File: src/rtl/fetch_sequencer.sv
// Instruction fetch sequencer: issues one imem request per instruction and holds it for decode.
// Latency: 3 cycles minimum fetch-to-fetch (REQ, WAIT with rvalid, HOLD accepted).
// Backpressure: HOLD keeps instr/instr_pc stable and issues no request until instr_ready.
module fetch_sequencer #(
    parameter logic [31:0] RESET_PC = 32'h0000_0000,
    parameter int          TIMEOUT  = 16   // legal range 2..255
) (
    input  logic        clk,
    input  logic        rst_n,
    input  logic        br_taken,
    input  logic [31:0] br_target,
    output logic        imem_req,
    output logic [31:0] imem_addr,
    input  logic        imem_rvalid,
    input  logic [31:0] imem_rdata,
    output logic [31:0] instr,
    output logic [31:0] instr_pc,
    output logic        instr_valid,
    input  logic        instr_ready,
    output logic        fetch_err
);

    // FSM encoding
    localparam logic [2:0] S_BOOT = 3'd0;
    localparam logic [2:0] S_REQ  = 3'd1;
    localparam logic [2:0] S_WAIT = 3'd2;
    localparam logic [2:0] S_HOLD = 3'd3;
    localparam logic [2:0] S_ERR  = 3'd4;

    // Last WAIT cycle count before declaring a memory timeout
    localparam logic [7:0] WAIT_LAST = 8'(TIMEOUT - 1);

    logic [2:0]  state_q,    state_d;
    logic [31:0] pc_q,       pc_d;
    logic [7:0]  cnt_q,      cnt_d;
    logic [31:0] instr_q,    instr_d;
    logic [31:0] instr_pc_q, instr_pc_d;

    // Redirect target is always word aligned; the low two ALU bits are dropped
    logic [31:0] br_pc;
    assign br_pc = {br_target[31:2], 2'b00};

    // Next-state, pc, wait-counter and instruction-latch logic
    always_comb begin
        state_d    = state_q;
        pc_d       = pc_q;
        cnt_d      = cnt_q;
        instr_d    = instr_q;
        instr_pc_d = instr_pc_q;

        case (state_q)
            S_BOOT: begin
                // One idle cycle after reset release; branches are ignored here
                state_d = S_REQ;
            end

            S_REQ: begin
                if (br_taken) begin
                    // Request in flight is abandoned; its response lands outside WAIT
                    pc_d    = br_pc;
                    state_d = S_REQ;
                end else begin
                    cnt_d   = 8'd0;
                    state_d = S_WAIT;
                end
            end

            S_WAIT: begin
                if (br_taken) begin
                    // Redirect wins over any data returned in the same cycle
                    pc_d    = br_pc;
                    state_d = S_REQ;
                end else if (imem_rvalid) begin
                    instr_d    = imem_rdata;
                    instr_pc_d = pc_q;
                    state_d    = S_HOLD;
                end else if (cnt_q == WAIT_LAST) begin
                    state_d = S_ERR;
                end else begin
                    cnt_d = cnt_q + 8'd1;
                end
            end

            S_HOLD: begin
                if (br_taken) begin
                    // Target wins over sequential pc even when decode accepts this cycle
                    pc_d    = br_pc;
                    state_d = S_REQ;
                end else if (instr_ready) begin
                    // Natural 32-bit wrap: 32'hFFFF_FFFC + 4 -> 0
                    pc_d    = pc_q + 32'd4;
                    state_d = S_REQ;
                end
            end

            S_ERR: begin
                // Terminal until reset; branches and memory responses are ignored
                state_d = S_ERR;
            end

            default: begin
                state_d = S_BOOT;
            end
        endcase
    end

    // State registers with asynchronous active-low reset
    always_ff @(posedge clk or negedge rst_n) begin
        if (!rst_n) begin
            state_q    <= S_BOOT;
            pc_q       <= RESET_PC;
            cnt_q      <= 8'd0;
            instr_q    <= 32'd0;
            instr_pc_q <= 32'd0;
        end else begin
            state_q    <= state_d;
            pc_q       <= pc_d;
            cnt_q      <= cnt_d;
            instr_q    <= instr_d;
            instr_pc_q <= instr_pc_d;
        end
    end

    // Outputs decode directly from state so reset clears them asynchronously
    assign imem_req    = (state_q == S_REQ);
    assign imem_addr   = (state_q == S_REQ) ? pc_q : 32'd0;
    assign instr       = instr_q;
    assign instr_pc    = instr_pc_q;
    assign instr_valid = (state_q == S_HOLD);
    assign fetch_err   = (state_q == S_ERR);

endmodule

File: config.mk
export PLATFORM = ihp-sg13g2
export DESIGN_NAME = fetch_sequencer
export DESIGN_NICKNAME = d
export VERILOG_FILES = /design/src/rtl/fetch_sequencer.sv
export SDC_FILE = /design/constraint.sdc
export NUM_CORES = 1
export LEC_CHECK = 0
export ABC_CLOCK_PERIOD_IN_PS = 1500
export BUFFER_PORTS_ARGS = -buffer_cell sg13g2_buf_1
export CORE_AREA = 22 22 123 225
export CTS_CLUSTER_DIAMETER = 60
export DETAILED_ROUTE_END_ITERATION = 16
export DIE_AREA = 0 0 145 247
export PLACE_DENSITY = 0.81
export SLEW_MARGIN = 20
export SYNTH_ARGS = -nofsm -noshare
export SYNTH_HDL_FRONTEND = slang
export SYNTH_SLANG_ARGS = --single-unit
File: constraint.sdc
create_clock -name clk -period 1.5 [get_ports clk]
set_clock_uncertainty 0.1 [all_clocks]
set_input_delay 0.075 -clock clk [delete_from_list [all_inputs] [get_ports clk]]
set_output_delay 0.075 -clock clk [all_outputs]
set_load 0.01 [all_outputs]
File: ihp-sg13g2_excerpts/config.mk
# Excerpt of ihp-sg13g2/config.mk
# The design's config.mk overrides what is set with ?=.
export DONT_USE_CELLS += \
sg13g2_lgcp_1 \
sg13g2_sighold \
sg13g2_slgcp_1 \
sg13g2_dfrbp_2
export CORE_MARGIN ?= 17.5
export PLACE_DENSITY ?= 0.65
export MIN_ROUTING_LAYER    ?= Metal2
export MAX_ROUTING_LAYER    ?= Metal5
File: ihp-sg13g2_excerpts/tech.lef
# Excerpt of ihp-sg13g2/lef/sg13g2_tech.lef
LAYER Metal1
  TYPE ROUTING ;
  DIRECTION HORIZONTAL ;
  PITCH 0.42 ;
  WIDTH 0.16 ;
END Metal1
LAYER Metal2
  TYPE ROUTING ;
  DIRECTION VERTICAL ;
  PITCH 0.48 ;
  WIDTH 0.20 ;
END Metal2
LAYER Metal3
  TYPE ROUTING ;
  DIRECTION HORIZONTAL ;
  PITCH 0.42 ;
  WIDTH 0.20 ;
END Metal3
LAYER Metal4
  TYPE ROUTING ;
  DIRECTION VERTICAL ;
  PITCH 0.48 ;
  WIDTH 0.20 ;
END Metal4
LAYER Metal5
  TYPE ROUTING ;
  DIRECTION HORIZONTAL ;
  PITCH 0.42 ;
  WIDTH 0.20 ;
END Metal5
# Excerpt of ihp-sg13g2/lef/sg13g2_stdcell.lef
SITE CoreSite
  CLASS CORE ;
  SIZE 0.48 BY 3.78 ;
END CoreSite
File: ihp-sg13g2_excerpts/setRC.tcl
# Excerpt of ihp-sg13g2/setRC.tcl
# kohm/um and pF/um, for estimates until the routed wires are extracted.
set_layer_rc -layer Metal2 -resistance 2.53519E-03 -capacitance 1.69121E-04
set_layer_rc -layer Metal3 -resistance 1.54329E-03 -capacitance 1.82832E-04
set_layer_rc -layer Metal4 -resistance 6.31424E-04 -capacitance 1.66454E-04
set_layer_rc -layer Metal5 -resistance 6.84051E-04 -capacitance 8.57431E-05
set_wire_rc -signal -resistance 2.07259E-03 -capacitance 1.73072E-04
set_wire_rc -clock -resistance 2.48603E-03 -capacitance 1.44812E-04
File: ihp-sg13g2_excerpts/cells.lib
/* Excerpt of the cell library that the flow read, with its values unchanged. It holds, for a
   selection of cell families, the type with the most total area after synthesis of run 1. Some
   cells of the worst setup path after layout of run 1 are included. Delay tables are given for some
   arcs of that path. Other cells, attributes and tables are omitted. */
/* ihp-sg13g2/lib/sg13g2_stdcell_typ_1p20V_25C.lib */
library (sg13g2_stdcell_typ_1p20V_25C) {
  delay_model : table_lookup;
  capacitive_load_unit (1,pf);
  leakage_power_unit : "1pW";
  time_unit : "1ns";
  voltage_unit : "1V";
  nom_temperature : 25;
  nom_voltage : 1.2;
  operating_conditions (sg13g2_stdcell_typ_1p20V_25C) {
    process : 1;
    temperature : 25;
    voltage : 1.2;
  }
  lu_table_template (TIMING_DELAY_7x7ds1) {
    variable_1 : input_net_transition;
    variable_2 : total_output_net_capacitance;
  }
  cell (sg13g2_a21oi_1) {
    area : 9.072;
    cell_leakage_power : 114.477;
    pin (Y) {
      direction : "output";
      function : "!((A1*A2)+B1)";
    }
    pin (A1) {
      direction : "input";
      capacitance : 0.00301392;
    }
    pin (A2) {
      direction : "input";
      capacitance : 0.00304949;
    }
    pin (B1) {
      direction : "input";
      capacitance : 0.00287829;
    }
  }
  cell (sg13g2_buf_2) {
    area : 9.072;
    pin (X) {
      direction : "output";
      function : "A";
      timing () {
        related_pin : "A";
        timing_sense : positive_unate;
        timing_type : combinational;
        cell_fall (TIMING_DELAY_7x7ds1) {
          index_1 ("0.0186, 0.0966, 0.174, 0.3294, 0.6408, 1.263, 2.5074");
          index_2 ("0.001, 0.0468, 0.078, 0.1296, 0.216, 0.36, 0.6");
          values ( \
            "0.0610477, 0.122568, 0.157706, 0.215185, 0.311077, 0.470558, 0.736255", \
            "0.0973287, 0.160149, 0.195372, 0.252816, 0.348678, 0.508213, 0.773823", \
            "0.121182, 0.185907, 0.221283, 0.278717, 0.374545, 0.533945, 0.799671", \
            "0.154834, 0.224317, 0.259635, 0.317004, 0.4127, 0.572011, 0.837483", \
            "0.200369, 0.278554, 0.314848, 0.371552, 0.466412, 0.625818, 0.890958", \
            "0.25536, 0.348347, 0.386094, 0.442896, 0.537948, 0.696205, 0.961124", \
            "0.323575, 0.436744, 0.478766, 0.539276, 0.635419, 0.794093, 1.05872" \
          );
        }
      }
    }
    pin (A) {
      direction : "input";
      capacitance : 0.00261926;
    }
  }
  cell (sg13g2_dfrbpq_1) {
    area : 48.9888;
    cell_leakage_power : 510.516;
    pin (Q) {
      direction : "output";
      function : "IQ";
    }
    pin (CLK) {
      direction : "input";
      capacitance : 0.00276968;
    }
    pin (D) {
      direction : "input";
      capacitance : 0.00141962;
    }
    pin (RESET_B) {
      direction : "input";
      capacitance : 0.00508666;
    }
    ff (IQ,IQN) {
      clear : "RESET_B'";
      clocked_on : "CLK";
      next_state : "D";
    }
  }
  cell (sg13g2_mux2_1) {
    area : 18.144;
    cell_leakage_power : 246.339;
    pin (X) {
      direction : "output";
      function : "(!S*A0)+(S*A1)";
    }
    pin (A0) {
      direction : "input";
      capacitance : 0.00278055;
    }
    pin (A1) {
      direction : "input";
      capacitance : 0.00288461;
    }
    pin (S) {
      direction : "input";
      capacitance : 0.00505031;
    }
  }
  cell (sg13g2_nand2b_1) {
    area : 9.072;
    pin (Y) {
      direction : "output";
      function : "!(!A_N*B)";
      timing () {
        related_pin : "A_N";
        timing_sense : positive_unate;
        timing_type : combinational;
        cell_fall (TIMING_DELAY_7x7ds1) {
          index_1 ("0.0186, 0.0966, 0.174, 0.3294, 0.6408, 1.263, 2.5074");
          index_2 ("0.001, 0.0234, 0.039, 0.0648, 0.108, 0.18, 0.3");
          values ( \
            "0.0626503, 0.158686, 0.222765, 0.32854, 0.505194, 0.799829, 1.29049", \
            "0.0948581, 0.191487, 0.25572, 0.361616, 0.538731, 0.83314, 1.32399", \
            "0.11484, 0.211766, 0.276001, 0.381948, 0.558875, 0.853438, 1.34449", \
            "0.142651, 0.240671, 0.305152, 0.411212, 0.588038, 0.882696, 1.37386", \
            "0.179495, 0.280579, 0.34457, 0.450354, 0.627321, 0.922105, 1.41301", \
            "0.224471, 0.333789, 0.397423, 0.502937, 0.67897, 0.973889, 1.46451", \
            "0.27708, 0.403655, 0.467955, 0.573956, 0.750569, 1.04411, 1.53455" \
          );
        }
      }
    }
    pin (A_N) {
      direction : "input";
      capacitance : 0.00224218;
    }
    pin (B) {
      direction : "input";
      capacitance : 0.00302537;
    }
  }
  cell (sg13g2_o21ai_1) {
    area : 9.072;
    cell_leakage_power : 126.64;
    pin (Y) {
      direction : "output";
      function : "!((A1+A2)*B1)";
    }
    pin (A1) {
      direction : "input";
      capacitance : 0.00337155;
    }
    pin (A2) {
      direction : "input";
      capacitance : 0.0033406;
    }
    pin (B1) {
      direction : "input";
      capacitance : 0.00320963;
    }
  }
}
# ---- Yosys cells after proc, flatten, opt, wreduce, memory -nomap -nowiden
# Index checks and enable logic that the tools add are counted.
dict set report word_totals {
  ff_bits 107
  input_bits 69
  out_inout_bits 99
  elab_cells 45
}
dict set report op_classes {
  n_addsub 2
  eq_ne 12
  muxes 17
  n_bitwise 1
  reduce_logical 8
}
# op n
set ops {}
lappend ops {{$mux 32} 4}
lappend ops {{$pmux 32 s2} 1}
lappend ops {{$add 32x3->32 const B} 1}
lappend ops {{$mux 8} 4}
lappend ops {{$pmux 8 s2} 1}
lappend ops {{$mux 3} 5}
lappend ops {{$pmux 3 s5} 1}
lappend ops {{$add 8x1->8 const B} 1}
lappend ops {{$eq 8x4->1 const B} 1}
lappend ops {{$ne 2x2->1 const B} 4}
lappend ops {{$eq 3x2->1 const B} 2}
lappend ops {{$reduce_and 3->1} 2}
lappend ops {{$reduce_and 5->1} 1}
lappend ops {{$ne 4x4->1 const B} 1}
lappend ops {{$reduce_bool 2->1} 2}
lappend ops {{$eq 3x1->1 const B} 1}
lappend ops {{$eq 3x3->1 const B} 1}
lappend ops {{$logic_not 3->1} 1}
lappend ops {{$ne 3x2->1 const B} 1}
lappend ops {{$mux 2} 1}
lappend ops {{$ne 2x1->1 const B} 1}
lappend ops {{$reduce_and 2->1} 1}
lappend ops {{$reduce_or 2->1} 1}
lappend ops {{$not 1->1} 1}

# ---- Logic depth before layout (Yosys ltp)
# Gate-level depths: netlist of run 1.
dict set report logic_depth {
  depth_word 5
  mapped_depth 9
  depth_no_buf 5
}

# ---- Least setup slack after synthesis of run 1
# OpenSTA, ideal clock, no wires.
dict set report synth_path {
  kind {register to register}
  start {register pc_q[2]}
  end {register pc_q[31]}
  setup_ns 0.120
  arrival_time_ns 1.188
  t_required_ns 1.280
  path_slack_ns 0.092
  stages_incl_launch_ff 10
  synth_period_minus_slack_ns 1.408
  cell_sequence {dfrbpq_1 buf_8 and3_1 buf_8 nand4_1 buf_8 or4_1 buf_4 o21ai_1 and4_1}
}
dict set report synth_via {
  elab_chain_len 4
}
# element line_no
set synth_rtl {}
lappend synth_rtl {{start: declaration} 34} ;# logic [31:0] pc_q, pc_d;
lappend synth_rtl {{start signal: assignment} 117} ;# pc_q <= pc_d;
lappend synth_rtl {{$add 32x3->32} 91} ;# pc_d = pc_q + 32'd4;
lappend synth_rtl {{$mux 32} 89} ;# end else if (instr_ready) begin
lappend synth_rtl {{$mux 32} 85} ;# if (br_taken) begin
lappend synth_rtl {{$pmux 32 s2} 51} ;# case (state_q)
# No other way between the ends. The select of a mux whose other input is x is not followed.
# A chain may end at the register's enable or synchronous reset.

# ---- Worst setup path after layout of run 1
dict set report layout_path {
  start {register state_q[1]}
  end {output imem_addr[9]}
}
dict set report layout_via {
  elab_chain_len 2
}
# element line_no
set layout_rtl {}
lappend layout_rtl {{start: declaration} 33} ;# logic [2:0] state_q, state_d;
lappend layout_rtl {{start signal: assignment} 116} ;# state_q <= state_d;
lappend layout_rtl {{$eq 3x1->1} 126} ;# assign imem_addr = (state_q == S_REQ) ? pc_q : 32'd0;
lappend layout_rtl {{$mux 32} 126}
lappend layout_rtl {{end: declaration} 13} ;# output logic [31:0] imem_addr,
# No other way between the ends.

# ---- Use of the excerpt's cells after synthesis of run 1
# lib_cell n area_um2
set synth_cells_by_type {}
lappend synth_cells_by_type {dfrbpq_1 103 5045.8}
lappend synth_cells_by_type {mux2_1 62 1124.9}
lappend synth_cells_by_type {o21ai_1 34 308.4}
lappend synth_cells_by_type {a21oi_1 29 263.1}
lappend synth_cells_by_type {buf_2 16 145.2}
lappend synth_cells_by_type {nand2b_1 11 99.8}
lappend synth_cells_by_type {{other types (28)} 254 2481.8}
lappend synth_cells_by_type {{all cells} 509 9469.0}

# ---- Worst setup path after layout of run 1, arc by arc
# Extracted parasitics: loads include the wires, and delays are computed at the effective capacitance, not at the whole load.
dict set report layout_path_start {
  kind {register to output}
  launch_clk_at_ns 0.2942
}
# lib_cell arc edge_in_out input_wire_delay_ns input_slew_ns load_cap_pF arc_delay_ns
set layout_arcs {}
lappend layout_arcs {dfrbpq_2 {CLK to Q} {rise to fall} 0.0000 0.0295 0.0411 0.2260}
lappend layout_arcs {nand2b_1 {A_N to Y} {fall to fall} 0.0010 0.0757 0.0111 0.1298}
lappend layout_arcs {buf_2 {A to X} {fall to fall} 0.0001 0.0801 0.0418 0.1447}
lappend layout_arcs {buf_2 {A to X} {fall to fall} 0.0012 0.0771 0.0455 0.1481}
lappend layout_arcs {nor3_1 {C to Y} {fall to rise} 0.0008 0.0829 0.0069 0.1298}
lappend layout_arcs {buf_1 {A to X} {rise to rise} 0.0001 0.1289 0.0206 0.1495}
dict set report layout_capture {
  arrival_time_ns 1.2257
  t_required_ns 1.3250
  path_slack_ns 0.0993
}

==> results.py, run 1 <==
metrics = {
    "status": {
        "run_status": "complete, but fails checks",
        "failed_checks": "fanout limit",
    },
    "placed_design": {
        "place.port_buffers": 161,
        "dp_hpwl_um": 19270,
        "place.detailed.instances": 720,
        "dp_worst_setup_slack_ns": 0.09285,
        "gp_routability_congestion": 0.6236,
    },
    "logic_synthesis": {
        "synth_compound_gate_area_share_pct": 9.328,
        "syn-mean-instance-area_um2": 18.60,
        "synth_seq_area_share_pct": 53.29,
        "post_synth_and_or_nand_nor_area_fraction_pct": 17.80,
        "ys_types": 34,
        "post-synth-top-area-fraction_pct": 53.29,
        "muxShareOfSynthArea_pct": 12.09,
        "most_frequently_used_flop_master_after_synthesis": "sg13g2_dfrbpq_1",
        "synth_largest_area_cell": "sg13g2_dfrbpq_1",
        "synth-seq-cells": 103,
        "netlist_instances": 509,
        "combinational_family_with_the_most_area_after_synthesis": "simple AND/OR/NAND/NOR gates",
        "syn-cell-area_um2": 9469,
        "ys_warn_count": 1,
        "post_synth_main_area_contributors": "sg13g2_dfrbpq_1 (53%), sg13g2_mux2_1 (12%), sg13g2_o21ai_1 (3.3%)",
        "post_synth_xor_area_fraction_pct": 0.9197,
    },
    "cts": {
        "tritoncts_clock_tree": "built",
        "clock_tree.htree_level_count": 4,
        "clock_pin_slew_on_the_worst_setup_and_hold_paths_ns": 0.03,
        "cts_made_buffers": 17,
        "clock_root_buffer": "sg13g2_buf_8",
        "clock-sinks": 103,
        "clock_network_latency_to_the_later_pin_of_the_worst_skew_pair_ns": 0.29,
        "max-clock-path-buffers": 2,
    },
    "critical_path": {
        "critPathLaunch": "state_q[1]$_DFFE_PN0P_",
        "critPathCaptureType": "primary output",
        "crit_type": "reg2out",
        "cp.arrival_ns": 1.23,
        "path_max_fanout": 8,
        "timing.critical_path.required_ns": 1.32,
        "critical_path.reg2reg.startpoint": "pc_q[7]$_DFFE_PN0P_",
        "setup.worst_path.start_class": "flop",
    },
    "grt": {
        "groute.usage.overall_pct": 9.889,
        "vias_in_the_first_global_route": 5203,
        "grt.overflow.total": 0,
        "global_route.usage.metal2_pct": 25.45,
        "number_of_antenna_violations_at_the_first_check_in_global_routing": 0,
        "busiest_layer": "Metal2",
        "pin_count_of_the_biggest_net_entering_global_routing": 17,
        "wire_length_of_the_first_global_routing_pass_um": 38680,
        "groute.layer.metal4.usage_pct": 1.112,
        "grt.metal3_usage_pct": 14.50,
    },
    "hold_path": {
        "worstHoldPathType": "in2reg",
        "holdCritStartpoint": "instr_ready",
    },
    "die": {
        "floorplan.core_area_um2": 20190,
        "design.die.area_um2": 35820,
        "initial_utilization_pct": 46.89,
        "std_cell_rows": 53,
        "ioPinCount": 168,
        "die-width_um": 145,
        "die_h_um": 247,
        "tap-cell-count": 0,
    },
    "timing": {
        "rsz0062_at_grt": "false",
        "timing.setup.tns_ns": 0,
        "share_of_the_cycle_needed_by_the_critical_path_after_routing_pct": 93.38,
        "max_freq_ghz": 0.7139,
        "slew-limit-headroom_pct": 87.96,
        "finalWorstPathRequiredPeriod_ns": 1.401,
        "drv_slew": 0,
        "number_of_max_fanout_violations_in_the_final_report": 1,
        "worst_slew_pin_slew_ns": 0.3020,
        "report.final.hold_viol_count": 0,
        "final-setup-viol-count": 0,
        "smallest_setup_slack_after_layout_ns": 0.09931,
    },
    "finish": {
        "final_core_utilization_pct": 63.67,
        "finish.net_count": 876,
        "synthToLayoutAreaGrowth_pct": 35.77,
        "fin_cells": 814,
        "drive_above_1_share_pct": 5.405,
        "n_antenna_cell": 0,
    },
    "drt": {
        "ant_nets": 0,
        "vias": 5128,
        "finalWirelength_um": 25720,
        "wl_metal2_um": 12610,
        "first_pass_iters": 5,
        "drc_errors": 0,
        "routed_wire_length_per_instance_um": 31.59,
        "routed_via_density": 6.300,
        "metal4_length_um": 2041,
        "metal3RoutedLength_um": 11040,
        "number_of_drc_violations_after_detailed_routing_iteration_0": 430,
    },
    "power_and_ir_drop": {
        "leakage_nw": 566.7,
        "cellPowerDensity_nw_per_um2": 934.3,
        "finalPower_mw": 12.01,
        "ir_worst_vdd_uv": 11800,
    },
    "run": {
        "max_cap_violations": 0,
    },
}
[sequential cells by signal, indices dropped and copies added (netlist names)]
register,flops
instr,32
instr_pc,30
pc_q,30
cnt_q,8
state_q,3
[metrics by stage]
stage                     hold WS, ns  area [um^2]
after floorplan               0.07057         9491
after global placement         0.1397        10950
after detailed placement       0.1510        10950
after CTS                    0.001643        12810
after global routing          0.03195        12860
final                         0.03754        12860
[metal layers]
metal,vias to the layer above,part of all wire (%)
Metal2,2390,49
Metal5,-,0.12
Metal4,6,7.9
Metal3,262,43
Metal1,2470,-
[repair_timing]
item | 4_1_cts | 5_1_grt
resized for setup | 2 | 5
pin swaps | 1 | 4
hold buffers | 64 | 0
setup buffers | 1 | 3
setup endpoints to repair | 21 | 32
endpoints found under the hold margin | 64 | 0
[cell families after synthesis]
| kind of cell | Yosys count |
|---|---|
| other | 1 |
| DFF | 103 |
| buffers and inverters | 68 |
| AOI/OAI and AO/OA | 88 |
| muxes | 63 |
| and+or+nand+nor | 180 |
| xor gates and xnor gates | 6 |
[power breakdown]
group	internal, mW	switching (mW)
clock network	1.61	0.828
logic	1.61	2.13
registers	5.33	0.506
total	8.55	3.46
[cells in the mapped netlist (16+ instances only)]
master / number
sg13g2_nor3_1: 27
sg13g2_nor2_1: 29
sg13g2_nand3_1: 21
sg13g2_dfrbpq_1: 103
sg13g2_o21ai_1: 34
sg13g2_a21oi_1: 29
sg13g2_mux2_1: 62
sg13g2_buf_1: 18
sg13g2_buf_2: 16
sg13g2_nand2_1: 24
sg13g2_inv_1: 21
sg13g2_and2_1: 23
[cell type report]
| type | count | area [um^2] |
|---|---|---|
| clock buffer | 17 | 749.3 |
| clock inverter | 9 | 48.99 |
| fill | 951 | 7337 |
| inverter | 21 | 114.3 |
| multi-input combinational | 337 | 3807 |
| sequential | 103 | 5049 |
| tie | 4 | 29.03 |
| timing repair buffer | 323 | 3059 |
[worst max-delay path, stage by stage, from the launching register on]
cell and delay [ns]:
sg13g2_dfrbpq_2 0.23, sg13g2_nand2b_1 0.13, sg13g2_buf_2 0.14, sg13g2_buf_2 0.15
sg13g2_nor3_1 0.13, sg13g2_buf_1 0.15
[placed cells by master, fill, tap and decap left out, drive strengths merged, types with 5 or more instances in the layout]
cell           n
a21o          10
nand2         25
dfrbpq       103
o21ai         34
a221oi         6
nor3          28
nand3b         9
a22oi          9
nand3         21
and2          23
and4           5
nand4         11
nor4           6
mux2          63
buf          276
nor2          29
and3           5
dlygate4sd3   64
a21oi         29
inv           30
nand2b        12
[worst paths after layout]
path | depth (start not counted) | endpoint | slack (ns)
max in group asynchronous | 3 | instr[3]$_DFFE_PN0P_ | 0.81
worst min-delay path | 4 | state_q[2]$_DFFE_PN0P_ | 0.04
worst min register to register | 1 | instr_pc[13]$_DFFE_PN0P_ | 0.21
worst max register to register | 6 | pc_q[22]$_DFFE_PN0P_ | 0.1
worst max-delay path | 5 | imem_addr[9] | 0.1
min in group asynchronous | 2 | instr_pc[30]$_DFFE_PN0P_ | 0.07
(Power assumes the default switching activity.)
==> run 2, diff against run 1 <==
Settings changed: ABC_CLOCK_PERIOD_IN_PS 1500 to 1700, CORE_AREA 22 22 123 225 to 22 22 116 212, DIE_AREA 0 0 145 247 to 0 0 138 234, PLACE_DENSITY 0.81 to 0.88.
Clock period 1.5 ns to 1.7 ns, I/O delays scaled along.
==> results.py, run 2 (synthesis results as in run 1) <==
metrics = {
    "status": {
        "run_status": "complete, but fails checks",
        "failed_checks": "fanout limit",
    },
    "timing": {
        "finalWorstPathRequiredPeriod_ns": 1.592,
        "max_freq_ghz": 0.6282,
        "share_of_the_cycle_needed_by_the_critical_path_after_routing_pct": 93.64,
        "number_of_max_fanout_violations_in_the_final_report": 1,
        "rsz0062_at_grt": "false",
        "worst_slew_pin_slew_ns": 0.3191,
        "report.final.hold_viol_count": 0,
        "drv_slew": 0,
        "final-setup-viol-count": 0,
        "timing.setup.tns_ns": 0,
        "slew-limit-headroom_pct": 87.27,
        "finalHoldWorstSlack_ns": 0.03883,
    },
    "finish": {
        "n_antenna_cell": 0,
        "finish.net_count": 844,
        "synthToLayoutAreaGrowth_pct": 32.38,
        "largest_register_ffs": 32,
        "stdcell_area_um2": 12540,
        "most_common_cell_after_layout_fill_and_taps_aside": "sg13g2_buf_1",
        "final_core_utilization_pct": 70.86,
        "most-common-layout-cells": "sg13g2_buf_1 (212), sg13g2_dfrbpq_1 (103), sg13g2_mux2_1 (62)",
        "drive_above_1_share_pct": 5.627,
    },
    "power_and_ir_drop": {
        "leakage_nw": 427.9,
        "cellPowerDensity_nw_per_um2": 836.7,
        "ir_worst_vdd_uv": 8383,
        "finalPower_mw": 10.49,
    },
    "critical_path": {
        "critical_path.reg2reg.startpoint": "pc_q[21]$_DFFE_PN0P_",
        "timing.critical_path.required_ns": 1.79,
        "reg2regPathDepth": 5,
        "path_max_fanout": 5,
        "setup.worst_path.start_class": "flop",
        "worst_reg2reg_endpoint": "pc_q[31]$_DFFE_PN0P_",
        "critPathCaptureType": "flop",
        "regToRegSetupSlack_ns": 0.11,
        "crit_type": "reg2reg",
        "cp.arrival_ns": 1.68,
    },
    "drt": {
        "finalWirelength_um": 25680,
        "metal4_length_um": 1322,
        "vias": 5078,
        "routed_via_density": 6.494,
        "wl_metal2_um": 12600,
        "number_of_drc_violations_after_detailed_routing_iteration_0": 339,
        "ant_nets": 0,
        "metal3RoutedLength_um": 11730,
        "routed_wire_length_per_instance_um": 32.83,
        "drc_errors": 0,
        "first_pass_iters": 4,
    },
    "grt": {
        "grt.overflow.total": 0,
        "pin_count_of_the_biggest_net_entering_global_routing": 17,
        "vias_in_the_first_global_route": 5048,
        "wire_length_of_the_first_global_routing_pass_um": 38810,
        "groute.usage.overall_pct": 11.03,
        "number_of_antenna_violations_at_the_first_check_in_global_routing": 0,
    },
    "placed_design": {
        "dp_hpwl_um": 18400,
        "gp_routability_congestion": 0.6228,
        "dpl_cell_area_um2": 10710,
        "place.port_buffers": 161,
    },
    "die": {
        "die-width_um": 138,
        "design.die.area_um2": 32290,
        "initial_utilization_pct": 53.53,
        "die_h_um": 234,
        "std_cell_rows": 50,
        "floorplan.core_area_um2": 17690,
        "tap-cell-count": 0,
        "ioPinCount": 168,
    },
    "cts": {
        "cts.repair_timing.setup_buffer_count": 0,
        "tritoncts_clock_tree": "built",
        "clock-sinks": 103,
        "clock_root_buffer": "sg13g2_buf_8",
        "max-clock-path-buffers": 2,
        "clock_pin_slew_on_the_worst_setup_and_hold_paths_ns": 0.03,
        "clock_network_latency_to_the_later_pin_of_the_worst_skew_pair_ns": 0.30,
        "clock_tree.htree_level_count": 4,
        "cts_made_buffers": 17,
    },
    "run": {
        "max_cap_violations": 0,
    },
    "hold_path": {
        "min_path_cells": 4,
        "holdCritStartpoint": "br_target[5]",
        "worstHoldPathType": "in2reg",
        "hold_critical_path_endpoint": "pc_q[5]$_DFFE_PN0P_",
    },
}
[run 2: worst max path at each step]
stage                                        to  slack [ns]                   start
after detailed placement  instr[27]$_DFFE_PN0P_        0.06  state_q[1]$_DFFE_PN0P_
final                      pc_q[31]$_DFFE_PN0P_        0.11    pc_q[21]$_DFFE_PN0P_
after floorplan            pc_q[31]$_DFFE_PN0P_        0.29     pc_q[2]$_DFFE_PN0P_
after global routing       pc_q[31]$_DFFE_PN0P_        0.05    pc_q[21]$_DFFE_PN0P_
after global placement    instr[21]$_DFFE_PN0P_        0.12  state_q[1]$_DFFE_PN0P_
after CTS                         imem_addr[31]        0.03  state_q[2]$_DFFE_PN0P_
[run 2: worst max-delay path, cell delays in order, from the launching register on]
cell	delay (ns)
sg13g2_dfrbpq_1	0.23
sg13g2_nand4_1	0.26
sg13g2_or4_1	0.31
sg13g2_or4_1	0.28
sg13g2_o21ai_1	0.12
sg13g2_and4_1	0.17
[run 2: power by group]
part / internal [mW] / switching [mW]
logic: 1.31 / 1.75
clock network: 1.42 / 0.720
registers: 4.70 / 0.577
[run 2: final cells by class]
class | count | area [um^2]
tie cells | 4 | 29.03
inverters | 21 | 114.3
repair buffers | 291 | 2723
flip-flops and latches | 103 | 5046
clock buffers | 17 | 749.3
clock inverters | 9 | 48.99
multi-input cells | 337 | 3825
fillers | 749 | 5155
[run 2: per-layer routing]
metal / track usage (%) / part of all wire [%] / up-vias
Metal4: 0.1605 / 5.1 / 6
Metal1: - / - / 2407
Metal5: 0 / 0.10 / -
Metal3: 16.88 / 46 / 239
Metal2: 28.58 / 49 / 2426
[run 2: repair_timing]
action,in CTS,in global routing
endpoints found under the setup margin,8,18
hold buffers,61,0
endpoints found under the hold margin,61,0
resized for setup,3,5
[run 2: metrics by stage]
| stage | instances | setup WS, ns |
|---|---|---|
| 2_1_floorplan | 512 | 0.2922 |
| 3_3_place_gp | 695 | 0.1203 |
| 3_5_place_dp | 695 | 0.06181 |
| 4_1_cts | 782 | 0.03261 |
| 5_1_grt | 782 | 0.04745 |
| 6_report | 782 | 0.1082 |
